File: config.mk
export PLATFORM = asap7
export DESIGN_NAME = gnr_attractor_ctrl
export DESIGN_NICKNAME = d
export VERILOG_FILES = /design/src/rtl/gnr_attractor_ctrl.sv
export SDC_FILE = /design/constraint.sdc
export NUM_CORES = 1
export LEC_CHECK = 0
export BUFFER_PORTS_ARGS = -buffer_cell BUFx2_ASAP7_75t_R
export CAP_MARGIN = 20
export CELL_PAD_IN_SITES_DETAIL_PLACEMENT = 0
export CELL_PAD_IN_SITES_GLOBAL_PLACEMENT = 1
export CORE_MARGIN = 1
export CORE_UTILIZATION = 40
export CORNER = TC
export CTS_BUF_LIST = BUFx2_ASAP7_75t_R BUFx4_ASAP7_75t_R BUFx8_ASAP7_75t_R
export CTS_CLUSTER_DIAMETER = 15
export DETAILED_ROUTE_END_ITERATION = 7
export PLACE_DENSITY_LB_ADDON = 0.2
export SLEW_MARGIN = 20
export SYNTH_ARGS = -nofsm -noshare
export SYNTH_HDL_FRONTEND = slang
export SYNTH_SLANG_ARGS = --single-unit
File: constraint.sdc
# times in ps, capacitances in fF
create_clock -name clk -period 920 [get_ports clk]
set_input_delay 184 -clock clk [delete_from_list [all_inputs] [get_ports clk]]
set_output_delay 184 -clock clk [all_outputs]
set_load 10 [all_outputs]
File: src/rtl/gnr_attractor_ctrl.sv
// Floyd cycle detection over a two-phase boolean node bank: finds the
// attractor period (lambda) and the transient length (mu) from a given start.
//
// state  | meaning
// IDLE   | waiting for start
// LOAD   | reload nodes with the captured initial vector
// F_STEP | tortoise and hare strobe (tortoise moves every second pulse)
// F_CMP  | compare s0/s1 for the meeting point
// P_STEP | hare-only step around the cycle
// P_CMP  | compare hare against the meeting point
// R_LOAD | reload nodes for the transient search
// R_ADV  | advance hare by one period
// T_CMP  | compare s0/s1 for the cycle entry
// T_STEP | step both copies
// T_S0   | extra tortoise strobe that restores the pass bit
// DONE   | results valid
module gnr_attractor_ctrl #(
    parameter int N_NODES   = 8,
    parameter int CNT_W     = 16,
    parameter int MAX_STEPS = 1000
) (
    input  logic               clk,
    input  logic               rst_n,
    input  logic               start,
    input  logic [N_NODES-1:0] init_in,
    output logic               busy,
    output logic               done,
    output logic               timeout,
    output logic [CNT_W-1:0]   transient,
    output logic [CNT_W-1:0]   period,
    output logic               reset_nos,
    output logic [N_NODES-1:0] init_state,
    output logic               start_s0,
    output logic               start_s1,
    input  logic [N_NODES-1:0] s0_vec,
    input  logic [N_NODES-1:0] s1_vec
);

    localparam logic [CNT_W-1:0] MAX_C = CNT_W'(MAX_STEPS);
    localparam logic [CNT_W-1:0] ONE_C = CNT_W'(1);
    localparam logic [CNT_W-1:0] TWO_C = CNT_W'(2);

    typedef enum logic [3:0] {
        IDLE, LOAD, F_STEP, F_CMP, P_STEP, P_CMP,
        R_LOAD, R_ADV, T_CMP, T_STEP, T_S0, DONE
    } state_t;

    state_t             state_q, state_d;
    logic [N_NODES-1:0] init_q, init_d;
    logic [N_NODES-1:0] meet_q, meet_d;
    logic [CNT_W-1:0]   hare_q, hare_d;
    logic [CNT_W-1:0]   per_q, per_d;
    logic [CNT_W-1:0]   adv_q, adv_d;
    logic [CNT_W-1:0]   tr_q, tr_d;
    logic [CNT_W-1:0]   period_q, period_d;
    logic [CNT_W-1:0]   transient_q, transient_d;
    logic               timeout_q, timeout_d;

    logic             f_hit, p_hit, t_hit;
    logic [CNT_W-1:0] adv_inc;

    // hare_cnt == 1 is masked: both copies trivially hold f(x0) there
    assign f_hit   = (hare_q >= TWO_C) && (s0_vec == s1_vec);
    assign p_hit   = (s1_vec == meet_q);
    assign t_hit   = (s0_vec == s1_vec);
    assign adv_inc = adv_q + ONE_C;

    always_ff @(posedge clk or negedge rst_n) begin
        if (!rst_n) begin
            state_q <= IDLE;
        end else begin
            state_q <= state_d;
        end
    end

    always_ff @(posedge clk or negedge rst_n) begin
        if (!rst_n) begin
            init_q      <= '0;
            meet_q      <= '0;
            hare_q      <= '0;
            per_q       <= '0;
            adv_q       <= '0;
            tr_q        <= '0;
            period_q    <= '0;
            transient_q <= '0;
            timeout_q   <= 1'b0;
        end else begin
            init_q      <= init_d;
            meet_q      <= meet_d;
            hare_q      <= hare_d;
            per_q       <= per_d;
            adv_q       <= adv_d;
            tr_q        <= tr_d;
            period_q    <= period_d;
            transient_q <= transient_d;
            timeout_q   <= timeout_d;
        end
    end

    always_comb begin
        state_d = state_q;
        unique case (state_q)
            IDLE, DONE: if (start) state_d = LOAD;
            LOAD:       state_d = F_STEP;
            F_STEP:     state_d = F_CMP;
            F_CMP: begin
                if (f_hit)                state_d = P_STEP;
                else if (hare_q == MAX_C) state_d = DONE;
                else                      state_d = F_STEP;
            end
            P_STEP:     state_d = P_CMP;
            P_CMP: begin
                if (p_hit)               state_d = R_LOAD;
                else if (per_q == MAX_C) state_d = DONE;
                else                     state_d = P_STEP;
            end
            R_LOAD:     state_d = R_ADV;
            R_ADV:      if (adv_inc == period_q) state_d = T_CMP;
            T_CMP: begin
                if (t_hit)              state_d = DONE;
                else if (tr_q == MAX_C) state_d = DONE;
                else                    state_d = T_STEP;
            end
            T_STEP:     state_d = T_S0;
            T_S0:       state_d = T_CMP;
            default:    state_d = IDLE;
        endcase
    end

    always_comb begin
        init_d      = init_q;
        meet_d      = meet_q;
        hare_d      = hare_q;
        per_d       = per_q;
        adv_d       = adv_q;
        tr_d        = tr_q;
        period_d    = period_q;
        transient_d = transient_q;
        timeout_d   = timeout_q;
        case (state_q)
            IDLE, DONE: begin
                if (start) begin
                    init_d    = init_in;
                    hare_d    = '0;
                    per_d     = '0;
                    adv_d     = '0;
                    tr_d      = '0;
                    timeout_d = 1'b0;
                end
            end
            F_STEP: hare_d = hare_q + ONE_C;
            F_CMP: begin
                if (f_hit) begin
                    meet_d = s1_vec;
                    per_d  = '0;
                end else if (hare_q == MAX_C) begin
                    timeout_d = 1'b1;
                end
            end
            P_STEP: per_d = per_q + ONE_C;
            P_CMP: begin
                if (p_hit)               period_d  = per_q;
                else if (per_q == MAX_C) timeout_d = 1'b1;
            end
            R_LOAD: begin
                adv_d = '0;
                tr_d  = '0;
            end
            R_ADV:  adv_d = adv_inc;
            T_CMP: begin
                if (t_hit)              transient_d = tr_q;
                else if (tr_q == MAX_C) timeout_d   = 1'b1;
            end
            T_STEP: tr_d = tr_q + ONE_C;
            default: ;
        endcase
    end

    always_comb begin
        reset_nos = (state_q == LOAD) || (state_q == R_LOAD);
        start_s0  = (state_q == F_STEP) || (state_q == T_STEP) || (state_q == T_S0);
        start_s1  = (state_q == F_STEP) || (state_q == P_STEP) ||
                    (state_q == R_ADV)  || (state_q == T_STEP);
        busy      = (state_q != IDLE) && (state_q != DONE);
        done      = (state_q == DONE);
    end

    assign timeout    = timeout_q;
    assign transient  = transient_q;
    assign period     = period_q;
    assign init_state = init_q;

endmodule
* Word-level counts from Yosys, hierarchy flattened *
Index checks and enable logic that the tools add are counted.
W data, S select, Z words.

word-level totals
  output and inout port bits = 46
  register bits after elaboration = 117
  bits of input ports = 27

cells by class
  equality and inequality tests = 27
  magnitude comparators = 1
  reduce and logical (&&, ||, !) cells = 26
  muxes and demuxes = 23
  $add $sub $neg = 4

operators by type and width
  kind                     count
  $pmux W16 S3             3
  $add A16 B1 Y16 const B  4
  $eq A16 B10 Y1 const B   3
  $pmux W4 S11             1
  $mux W16                 2
  $pmux W16 S2             1
  $mux W4                  6
  $ne A2 B2 Y1 const B     9
  $eq A16 B16 Y1           1
  $eq A4 B3 Y1 const B     4
  $eq A4 B4 Y1 const B     4
  $eq A8 B8 Y1             2
  $ge A16 B2 Y1 const B    1
  $reduce_and A2 Y1        8
  $reduce_bool A3 Y1       3
  $eq A4 B2 Y1 const B     2
  $reduce_and A8 Y1        1
  $reduce_bool A4 Y1       2
  $mux W1                  7
  $logic_or A1 B1 Y1       6
  $eq A4 B1 Y1 const B     1
  $logic_not A4 Y1         1
  $mux W2                  2
  $ne A4 B4 Y1 const B     1
  5 further kinds          6

* Logic depth before layout (Yosys ltp) *
Gate-level depths: netlist of run 1.

  word-level depth = 4
  depth in mapped cells = 10
  mapped depth without buffers = 7

* Worst setup path after synthesis of run 1 *
OpenSTA, ideal clock, no wires.

  path kind = in2reg
  start point = in s1_vec[3]
  end point = reg per_q[9]
  required time = 901.2 ps
  setup time = 18.8 ps
  data arrival time = 435.7 ps
  slack = 465.6 ps
  cell stages on the path = 8
  path through = XOR2x2 -> OR4x1 -> AO211x2 -> AO32x1 -> BUFx6f -> OR3x1 -> XOR2x2 -> AND2x2

between the ends
  cells in the longest elaborated chain, start to end = 4

RTL lines
  element                      RTL line  source
  from (decl)                  36        input logic [N_NODES-1:0] s1_vec
  $eq A8 B8 Y1                 63        assign f_hit = (hare_q >= TWO_C) && (s0_vec == s1_vec);
  $logic_and A1 B1 Y1          63
  $ne A2 B2 Y1 (no line)       --
  $reduce_and A3 Y1 (no line)  --
  to (signal assigned)         91        per_q <= per_d;
  to (decl)                    52        logic [CNT_W-1:0] per_q, per_d;

Every way passes these cells.
A chain may end at the register's enable or synchronous reset.

* Worst setup path after layout of run 1 *
  start point = reg state_q[1]
  end point = out start_s1

between the ends
  cells in the longest elaborated chain, start to end = 4

RTL lines
  element                                       RTL line  source
  from (decl)                                   48        state_t state_q, state_d;
  from (signal assigned)                        72        state_q <= state_d;
  $eq A4 B2 Y1 or $eq A4 B3 Y1 (tied branches)  182       start_s1 = (state_q == F_STEP) || (state_q == P_STEP) ||
  $logic_or A1 B1 Y1 (2 in a row)               182
  $logic_or A1 B1 Y1 (*)                        183       (state_q == R_ADV) || (state_q == T_STEP);
  to (decl)                                     34        output logic start_s1,

Every way passes the cells marked *; elsewhere a longest branch is shown, timed or not.

==> metrics, run 1 <==
Nets 922; Max IR drop VDD approximately 0.0015 V; layout filler cell count approximately 1400; power per cell area 3940 nW/µm²; number of diodes 0; Residual DRC 0; Initial Utilization 0.409; largest net degree at the start of global routing between 60 and 70; number of global-route vias before repair about 6300; post-synthesis simple-gate area fraction 0.254; RSZ-0062 raised after global routing false; Syn Std Cell Area ~100 µm²; Num Clock Sinks 117; Buf/Inv on CP 2; combinational family with the most area after synthesis simple AND/OR/NAND/NOR gates; Hold Crit Class flop to flop; area share of fa/ha/maj cells after synthesis 0; post-DR wirelength/cell about 1.9 µm; GRT Total Usage 0.0752; Synth cell types 43; cts repair resizes 0; final critical-path share of the clock period 0.618; multi-input logic area roughly 50 µm²; Slew Viols, Final 0; Die Wd 17.9 µm; die area ~320 µm²; nature of the critical path startpoint flop; initial drt markers between 200 and 250; Critical Path Sink Type output pin; post-layout util 0.470; Post-Place Cell Area about 110 µm²; Compound-Gate Fraction of Synth Area 0.166; CTS Buffer Depth 2; largest stage delay on the critical path 134 ps; post-route cell area 117 µm²; Worst Tran Pin Value 216 ps; Post-Route WL between 1500 and 2000 µm; port bufs between 70 and 80; Fin Setup TNS 0 ps; Overall Power between 0.4 and 0.5 mW; DP Worst Slack 402 ps; share of layout cells above drive strength 1 0.276; CP Data Required Time approximately 740 ps; XOR/XNOR Fraction of Synth Area 0.0734; Post-Synthesis Mean Instance Area 0.141 µm²; gr ovfl total 0; Vias/cell 6.86; Top FF cell, synth DFFASRHQNx1; CP Cell Sequence INVx2 -> AND2x2 -> OA21x2 -> AO21x1 -> BUFx2; DP HPWL between 1000 and 1500 µm; Final setup viols 0; Post-CTS Setup Bufs 0; DRT Pass-1 Iters 4; Seq/Total Area, Yosys 0.436; most frequent cells in the layout 117 x DFFASRHQNx1, 117 x TIEHIx1, 94 x INVx1, 73 x BUFx2, 72 x AND3x1; first-pass GRT wire length 3170 µm; Worst-Skew Late Latency 78 ps; Final ANT Viol Nets 0; Synth warnings 1; root buffer cell BUFx4; Critical-path top delay cell DFFASRHQNx1; Slew HR 0.324; Final WS setup 352 ps; P&R area growth vs syn 14.7%; Worst Setup Path Type flop to output pin; run status completed; I/O pin count 73; number of max-cap violations 0; Synth async-reset ratio 1.00; CP Max Fanout 23; Mapped Cells about 720; core area 249 µm²; Top Family by Delay on Critical Path flip-flops; height of the die 17.9 µm; Std-Cell Rows 58; CTS Buf Count 17; static leakage approximately 90 nW; crit path time final 568 ps; CTS clock-pin slew for the worst setup and hold paths around 15 ps; CTS tree built; placer congestion estimate around 0.55; number of synthesized register bits ~120; Max Freq 1760 MHz; Clock Skew ~5.5 ps; H-tree levels 4; CP arrival ~380 ps; hold bufs inserted after CTS 0; count of final hold-check violations 0; via count between 7000 and 8000; Storage cell area ~44 µm²
[final cells by class]
type	count	share of cell area
clock inverters	8	0.00537
multi-input cells	474	0.430
clock buffers	22	0.0306
repair buffers	73	0.0458
well taps	116	0.0290
inverters	95	0.0357
tie cells	117	0.0438
flip-flops and latches	117	0.380
[sequential cells by signal, indices dropped and copies added, names as in the netlist, 8 cells and up]
name,count
hare_q,16
adv_q,16
init_state,8
per_q,16
tr_q,16
meet_q,8
transient,16
period,16
[stage by stage]
step	cells	hold WS [ps]
2_1_floorplan	837	56.1
5_1_grt	1022	59.6
3_5_place_dp	992	58.6
4_1_cts	1022	58.2
3_3_place_gp	992	58.2
6_report	1022	57.3
[worst paths after layout]
check	start	to	slack, ps	depth (start not counted)
setup / recovery	state_q[1]$_DFFE_PN0P_	start_s1	352	5
hold / removal	transient[10]$_DFFE_PN0P_	transient[10]$_DFFE_PN0P_	57	1
setup reg to reg	state_q[1]$_DFFE_PN0P_	adv_q[8]$_DFFE_PN0P_	454	7
hold reg to reg	transient[10]$_DFFE_PN0P_	transient[10]$_DFFE_PN0P_	57	1
max in group asynchronous	rst_n	hare_q[12]$_DFFE_PN0P_	645	2
min in group asynchronous	rst_n	adv_q[5]$_DFFE_PN0P_	121	1
[layer usage]
metal  part of all wire  wire length (µm)  global-route usage
M5                0.024                48              0.0178
M4                0.054               106              0.0210
M2                 0.45               883               0.191
M7                    0                 0                   0
M3                 0.47               934               0.140
M6                    0                 0                   0
[cells by family (layout without fill, tap and decap cells)]
kind of cell,Yosys count,after routing
AND/OR/NAND/NOR,272,272
AO/OA/AOI/OAI,156,156
buffers and inverters,129,198
flip-flops,117,117
XOR/XNOR,46,46
other,1,117
[Yosys cell counts, drive strengths merged, types with 8 or more instances]
master     instances  area share
XNOR2             17       0.028
AO32               8      0.0092
OA21              47       0.047
BUF               34       0.030
AND3              73       0.063
OR2               17       0.015
AND4              14       0.014
AOI21             15       0.017
DFFASRHQN        117        0.44
OAI21             22       0.025
NAND2             51       0.044
AND2              25       0.021
AO21              47       0.040
OR3               34       0.030
NOR2              12       0.010
INV               95       0.041
OR4               25       0.025
XOR2              29       0.046
[power breakdown]
| group | leakage [nW] | internal, mW | switching, mW |
|---|---|---|---|
| clock network | 5.48 | 0.0768 | 0.0604 |
| registers | 18.3 | 0.120 | 0.0217 |
| logic | 67.6 | 0.0679 | 0.113 |
| total | 91.3 | 0.264 | 0.195 |
(Power assumes the default switching activity.)
==> run 2, diff against run 1 <==
==> constraint.sdc (replaced) <==
# times in ps, capacitances in fF
create_clock -name clk -period 460 [get_ports clk]
set_input_delay 92 -clock clk [delete_from_list [all_inputs] [get_ports clk]]
set_output_delay 92 -clock clk [all_outputs]
set_load 10 [all_outputs]
==> metrics, run 2 (synthesis gave the netlist of run 1 again) <==
Residual DRC 0; hold bufs inserted after CTS 0; gr ovfl total 0; first-pass GRT wire length about 3200 µm; hold path startpoint s1_vec[6]; routed wl M4 about 120 µm; placer congestion estimate around 0.54; nature of the critical path startpoint flop; DRT Pass-1 Iters 4; Die Wd about 18 µm; H-tree levels 4; wl on M2 ~840 µm; Vias/cell 6.70; CP Max Fanout 12; Final ANT Viol Nets 0; Overall Power approximately 0.94 mW; height of the die 17.9 µm; Post-Route WL 1960 µm; core area about 250 µm²; crit path time final about 440 ps; # placed instances around 1000; WL M3 956 µm; number of max-cap violations 0; root buffer cell BUFx4; Num Clock Sinks 117; port bufs 72; largest net degree at the start of global routing 59; Fin Setup TNS 0 ps; most frequent cells in the layout 117 x DFFASRHQNx1, 117 x TIEHIx1, 94 x INVx1, 72 x AND3x1, 72 x BUFx2; power per cell area slightly below 8000 nW/µm²; Initial Utilization 0.409; Crit path top cell by count AO21x1; Clock Skew 5.31 ps; Buf/Inv on CP 2; DP HPWL about 1500 µm; post-layout util 0.475; RSZ-0062 raised after global routing false; Post-Place Cell Area ~110 µm²; run status completed; number of diodes 0; Max Freq 2290 MHz; post-route cell area approximately 120 µm²; Final Hold Slack 40.6 ps; Critical-path top delay cell DFFASRHQNx1; Worst-Skew Late Latency a little under 80 ps; GRT Total Usage 0.0758; Max IR drop VDD roughly 0.0032 V; Slew HR 0.381; number of global-route vias before repair approximately 6500; Worst Tran Pin Value just under 200 ps; beginning of the critical path state_q[3]$_DFFE_PN0P_; P&R area growth vs syn 16.2%; static leakage about 94 nW; Nets slightly above 900; I/O pin count 73; CP Cell Sequence BUFx3 -> AND3x1 -> AO21x1 -> AO21x1 -> BUFx2; final non-filler cell total 1036; initial drt markers 170; Worst Setup Path Type flop to output pin; CTS Buf Count 17; CP arrival roughly 340 ps; die area around 320 µm²; post-DR wirelength/cell approximately 1.9 µm; Post-CTS Setup Bufs 0; Std-Cell Rows between 50 and 60; CTS Buffer Depth 2; CTS clock-pin slew for the worst setup and hold paths about 18 ps; Final WS setup approximately 24 ps; Final setup viols 0; Top Family by Delay on Critical Path flip-flops; reg2reg start hare_q[1]$_DFFE_PN0P_; share of layout cells above drive strength 1 0.287; CTS tree built; CP Data Required Time roughly 370 ps; count of final hold-check violations 0; r2r setup slk between 70 and 80 ps; cts repair resizes 0; DP Worst Slack roughly 35 ps; Critical Path Sink Type output pin; Slew Viols, Final 0; via count about 7000; largest stage delay on the critical path 98 ps; final critical-path share of the clock period 0.949; Hold Crit Class primary input to flop
## run 2: cell count changes in the layout (fill, tap and decap cells not counted), sizes merged
cell,previous run,this run
INV,103,107
CKINVDC,0,1
BUF,95,104
## run 2: path summary, 6_finish.rpt
path,endpoint,cells past startpoint
min,meet_q[6]$_DFFE_PN0P_,2
max reg2reg,per_q[15]$_DFFE_PN0P_,7
max,start_s1,5
min reg2reg,transient[10]$_DFFE_PN0P_,1
max in group asynchronous,hare_q[1]$_DFFE_PN0P_,2
min in group asynchronous,period[2]$_DFFE_PN0P_,1
## run 2: where the power goes
| group | total [mW] | switching, mW | internal [mW] |
|---|---|---|---|
| Sequential | 0.266 | 0.0270 | 0.239 |
| Combinational | 0.387 | 0.245 | 0.142 |
| Clock | 0.284 | 0.138 | 0.145 |
| Total | 0.936 | 0.410 | 0.526 |
## run 2: layout make-up
class,count,area (µm²)
Inverter,95,4.17
Multi-Input combinational cell,474,50.2
Tie cell,117,5.12
Clock inverter,13,1.43
Sequential cell,117,44.4
Clock buffer,19,3.15
Tap cell,116,3.38
Timing Repair Buffer,85,6.46
Fill cell,1410,130
## run 2: metal layers
| metal | global-route usage | up-vias | part of all wire |
|---|---|---|---|
| M5 | 0.0174 | 0 | 0.021 |
| M2 | 0.185 | 3907 | 0.43 |
| M3 | 0.147 | 272 | 0.49 |
| M6 | 0 | 0 | 0 |
| M7 | 0 | - | 0 |
| M4 | 0.0221 | 57 | 0.061 |
| M1 | - | 2704 | - |
==> run 3, diff against run 2 <==
--- a/config.mk
+++ b/config.mk
@@ -15,6 +15,7 @@
 export CTS_BUF_LIST = BUFx2_ASAP7_75t_R BUFx4_ASAP7_75t_R BUFx8_ASAP7_75t_R
 export CTS_CLUSTER_DIAMETER = 15
 export DETAILED_ROUTE_END_ITERATION = 7
+export GPL_TIMING_DRIVEN = 0
 export PLACE_DENSITY_LB_ADDON = 0.2
 export SLEW_MARGIN = 20
 export SYNTH_ARGS = -nofsm -noshare
==> metrics, run 3 (synthesis gave the netlist of run 1 again) <==
RSZ-0062 raised after global routing false; CP Max Fanout 10; routed wl M4 around 120 µm; Slew Viols, Final 0; H-tree levels 4; CP Data Required Time roughly 370 ps; Residual DRC 0; static leakage approximately 100 nW; placer congestion estimate around 0.56; height of the die 17.9 µm; wl on M2 869 µm; sequential power share 0.274; most frequent cells in the layout 117 x DFFASRHQNx1, 117 x TIEHIx1, 94 x INVx1, 94 x BUFx2, 72 x AND3x1; R2R Path End state_q[0]$_DFFE_PN0P_; Final setup viols 0; CTS Buf Count 17; Post-Route WL about 2000 µm; P&R area growth vs syn 18.6%; Post-CTS Setup Bufs 0; reg2reg start adv_q[2]$_DFFE_PN0P_; Critical Path Sink Type output pin; Std-Cell Rows slightly below 60; die area between 300 and 400 µm²; layout filler cell count about 1400; Final ANT Viol Nets 0; Worst-Skew Late Latency a little over 80 ps; via count just over 7000; Worst Tran Pin Value around 110 ps; power per cell area between 7000 and 8000 nW/µm²; I/O pin count 73; largest net degree at the start of global routing 40; Vias/cell 6.69; switching share of power 0.429; gr ovfl total 0; post-layout util 0.485; root buffer cell BUFx4; Internal ~0.54 mW; DP HPWL 1520 µm; GRT Total Usage 0.0784; CTS clock-pin slew for the worst setup and hold paths around 17 ps; nature of the critical path startpoint flop; hold bufs inserted after CTS 0; Initial Utilization 0.409; Die Wd between 15 and 20 µm; Hold Crit Class primary input to async pin; number of max-cap violations 0; count of final hold-check violations 0; Max Freq ~2300 MHz; Worst Reg2Reg Path Length in Cells 7; post-DR wirelength/cell ~1.9 µm; run status completed; port bufs slightly above 70; DRT Pass-1 Iters 3; Max IR drop VDD about 0.0029 V; CP arrival ~330 ps; core area about 250 µm²; number of diodes 0; final critical-path share of the clock period 0.926; initial drt markers roughly 170; Slew HR 0.666; share of layout cells above drive strength 1 0.304; crit path time final approximately 430 ps; Gate power share 0.436; Fin Setup TNS 0 ps; first-pass GRT wire length between 3000 and 4000 µm; Sw Pwr between 0.4 and 0.5 mW; CTS Buffer Depth 2; Worst Setup Path Type flop to output pin; Num Clock Sinks about 120; CTS tree built; cts repair resizes 0; Nets 957; r2r setup slk just under 100 ps; number of global-route vias before repair around 6600; Clock Skew about 5.8 ps; Clk network pwr share 0.290; WL M3 ~970 µm
-- run 3: routing by layer --
layer,up-vias,track usage,share of wire
M7,-,0,0
M6,0,0,0
M5,0,0.0196,0.027
M4,68,0.0240,0.059
M3,278,0.152,0.48
M2,3984,0.189,0.43
M1,2750,-,-
-- run 3: worst max path at each step --
stage,start,end
5_1_grt,state_q[1]$_DFFE_PN0P_,start_s0
4_1_cts,state_q[1]$_DFFE_PN0P_,start_s0
2_1_floorplan,s1_vec[3],per_q[9]$_DFFE_PN0P_
3_3_place_gp,s1_vec[4],per_q[14]$_DFFE_PN0P_
3_5_place_dp,s1_vec[4],per_q[14]$_DFFE_PN0P_
6_report,state_q[1]$_DFFE_PN0P_,start_s0
-- run 3: cell type report --
cell class	instances	area (µm²)	area share
Inverter	95	4.17	0.0345
Buffer	34	3.00	0.0249
Tap cell	116	3.38	0.0280
Timing Repair Buffer	74	6.28	0.0521
Sequential cell	117	44.4	0.367
Tie cell	117	5.12	0.0424
Clock buffer	19	3.25	0.0269
Multi-Input combinational cell	474	50.2	0.416
Clock inverter	12	0.977	0.00809
-- run 3: critical path, stage by stage, from the launching register on --
cell and delay (ps):
DFFASRHQNx1 75, BUFx2 44, BUFx2 41, AND3x1 30, OA21x2 23, BUFx2 38
-- run 3: stage by stage --
step	area (µm²)	hold slack [ps]	total power [mW]	setup WS, ps	std cells
2_1_floorplan	107	56.1	0.606	97.6	837
3_3_place_gp	115	58.2	0.678	50.2	1024
3_5_place_dp	116	58.4	0.680	49.2	1027
4_1_cts	121	19.9	0.957	35.7	1058
5_1_grt	121	13.2	0.987	21.4	1058
6_report	121	19.3	0.951	34.0	1058
-- run 3: power by group through the flow --
stage | logic [mW] | registers [mW] | clock network [mW]
floorplan | 0.343 | 0.263 | 0
global placement | 0.412 | 0.266 | 0
detailed placement | 0.414 | 0.266 | 0
CTS | 0.415 | 0.261 | 0.281
global route | 0.433 | 0.263 | 0.291
finish | 0.414 | 0.261 | 0.276
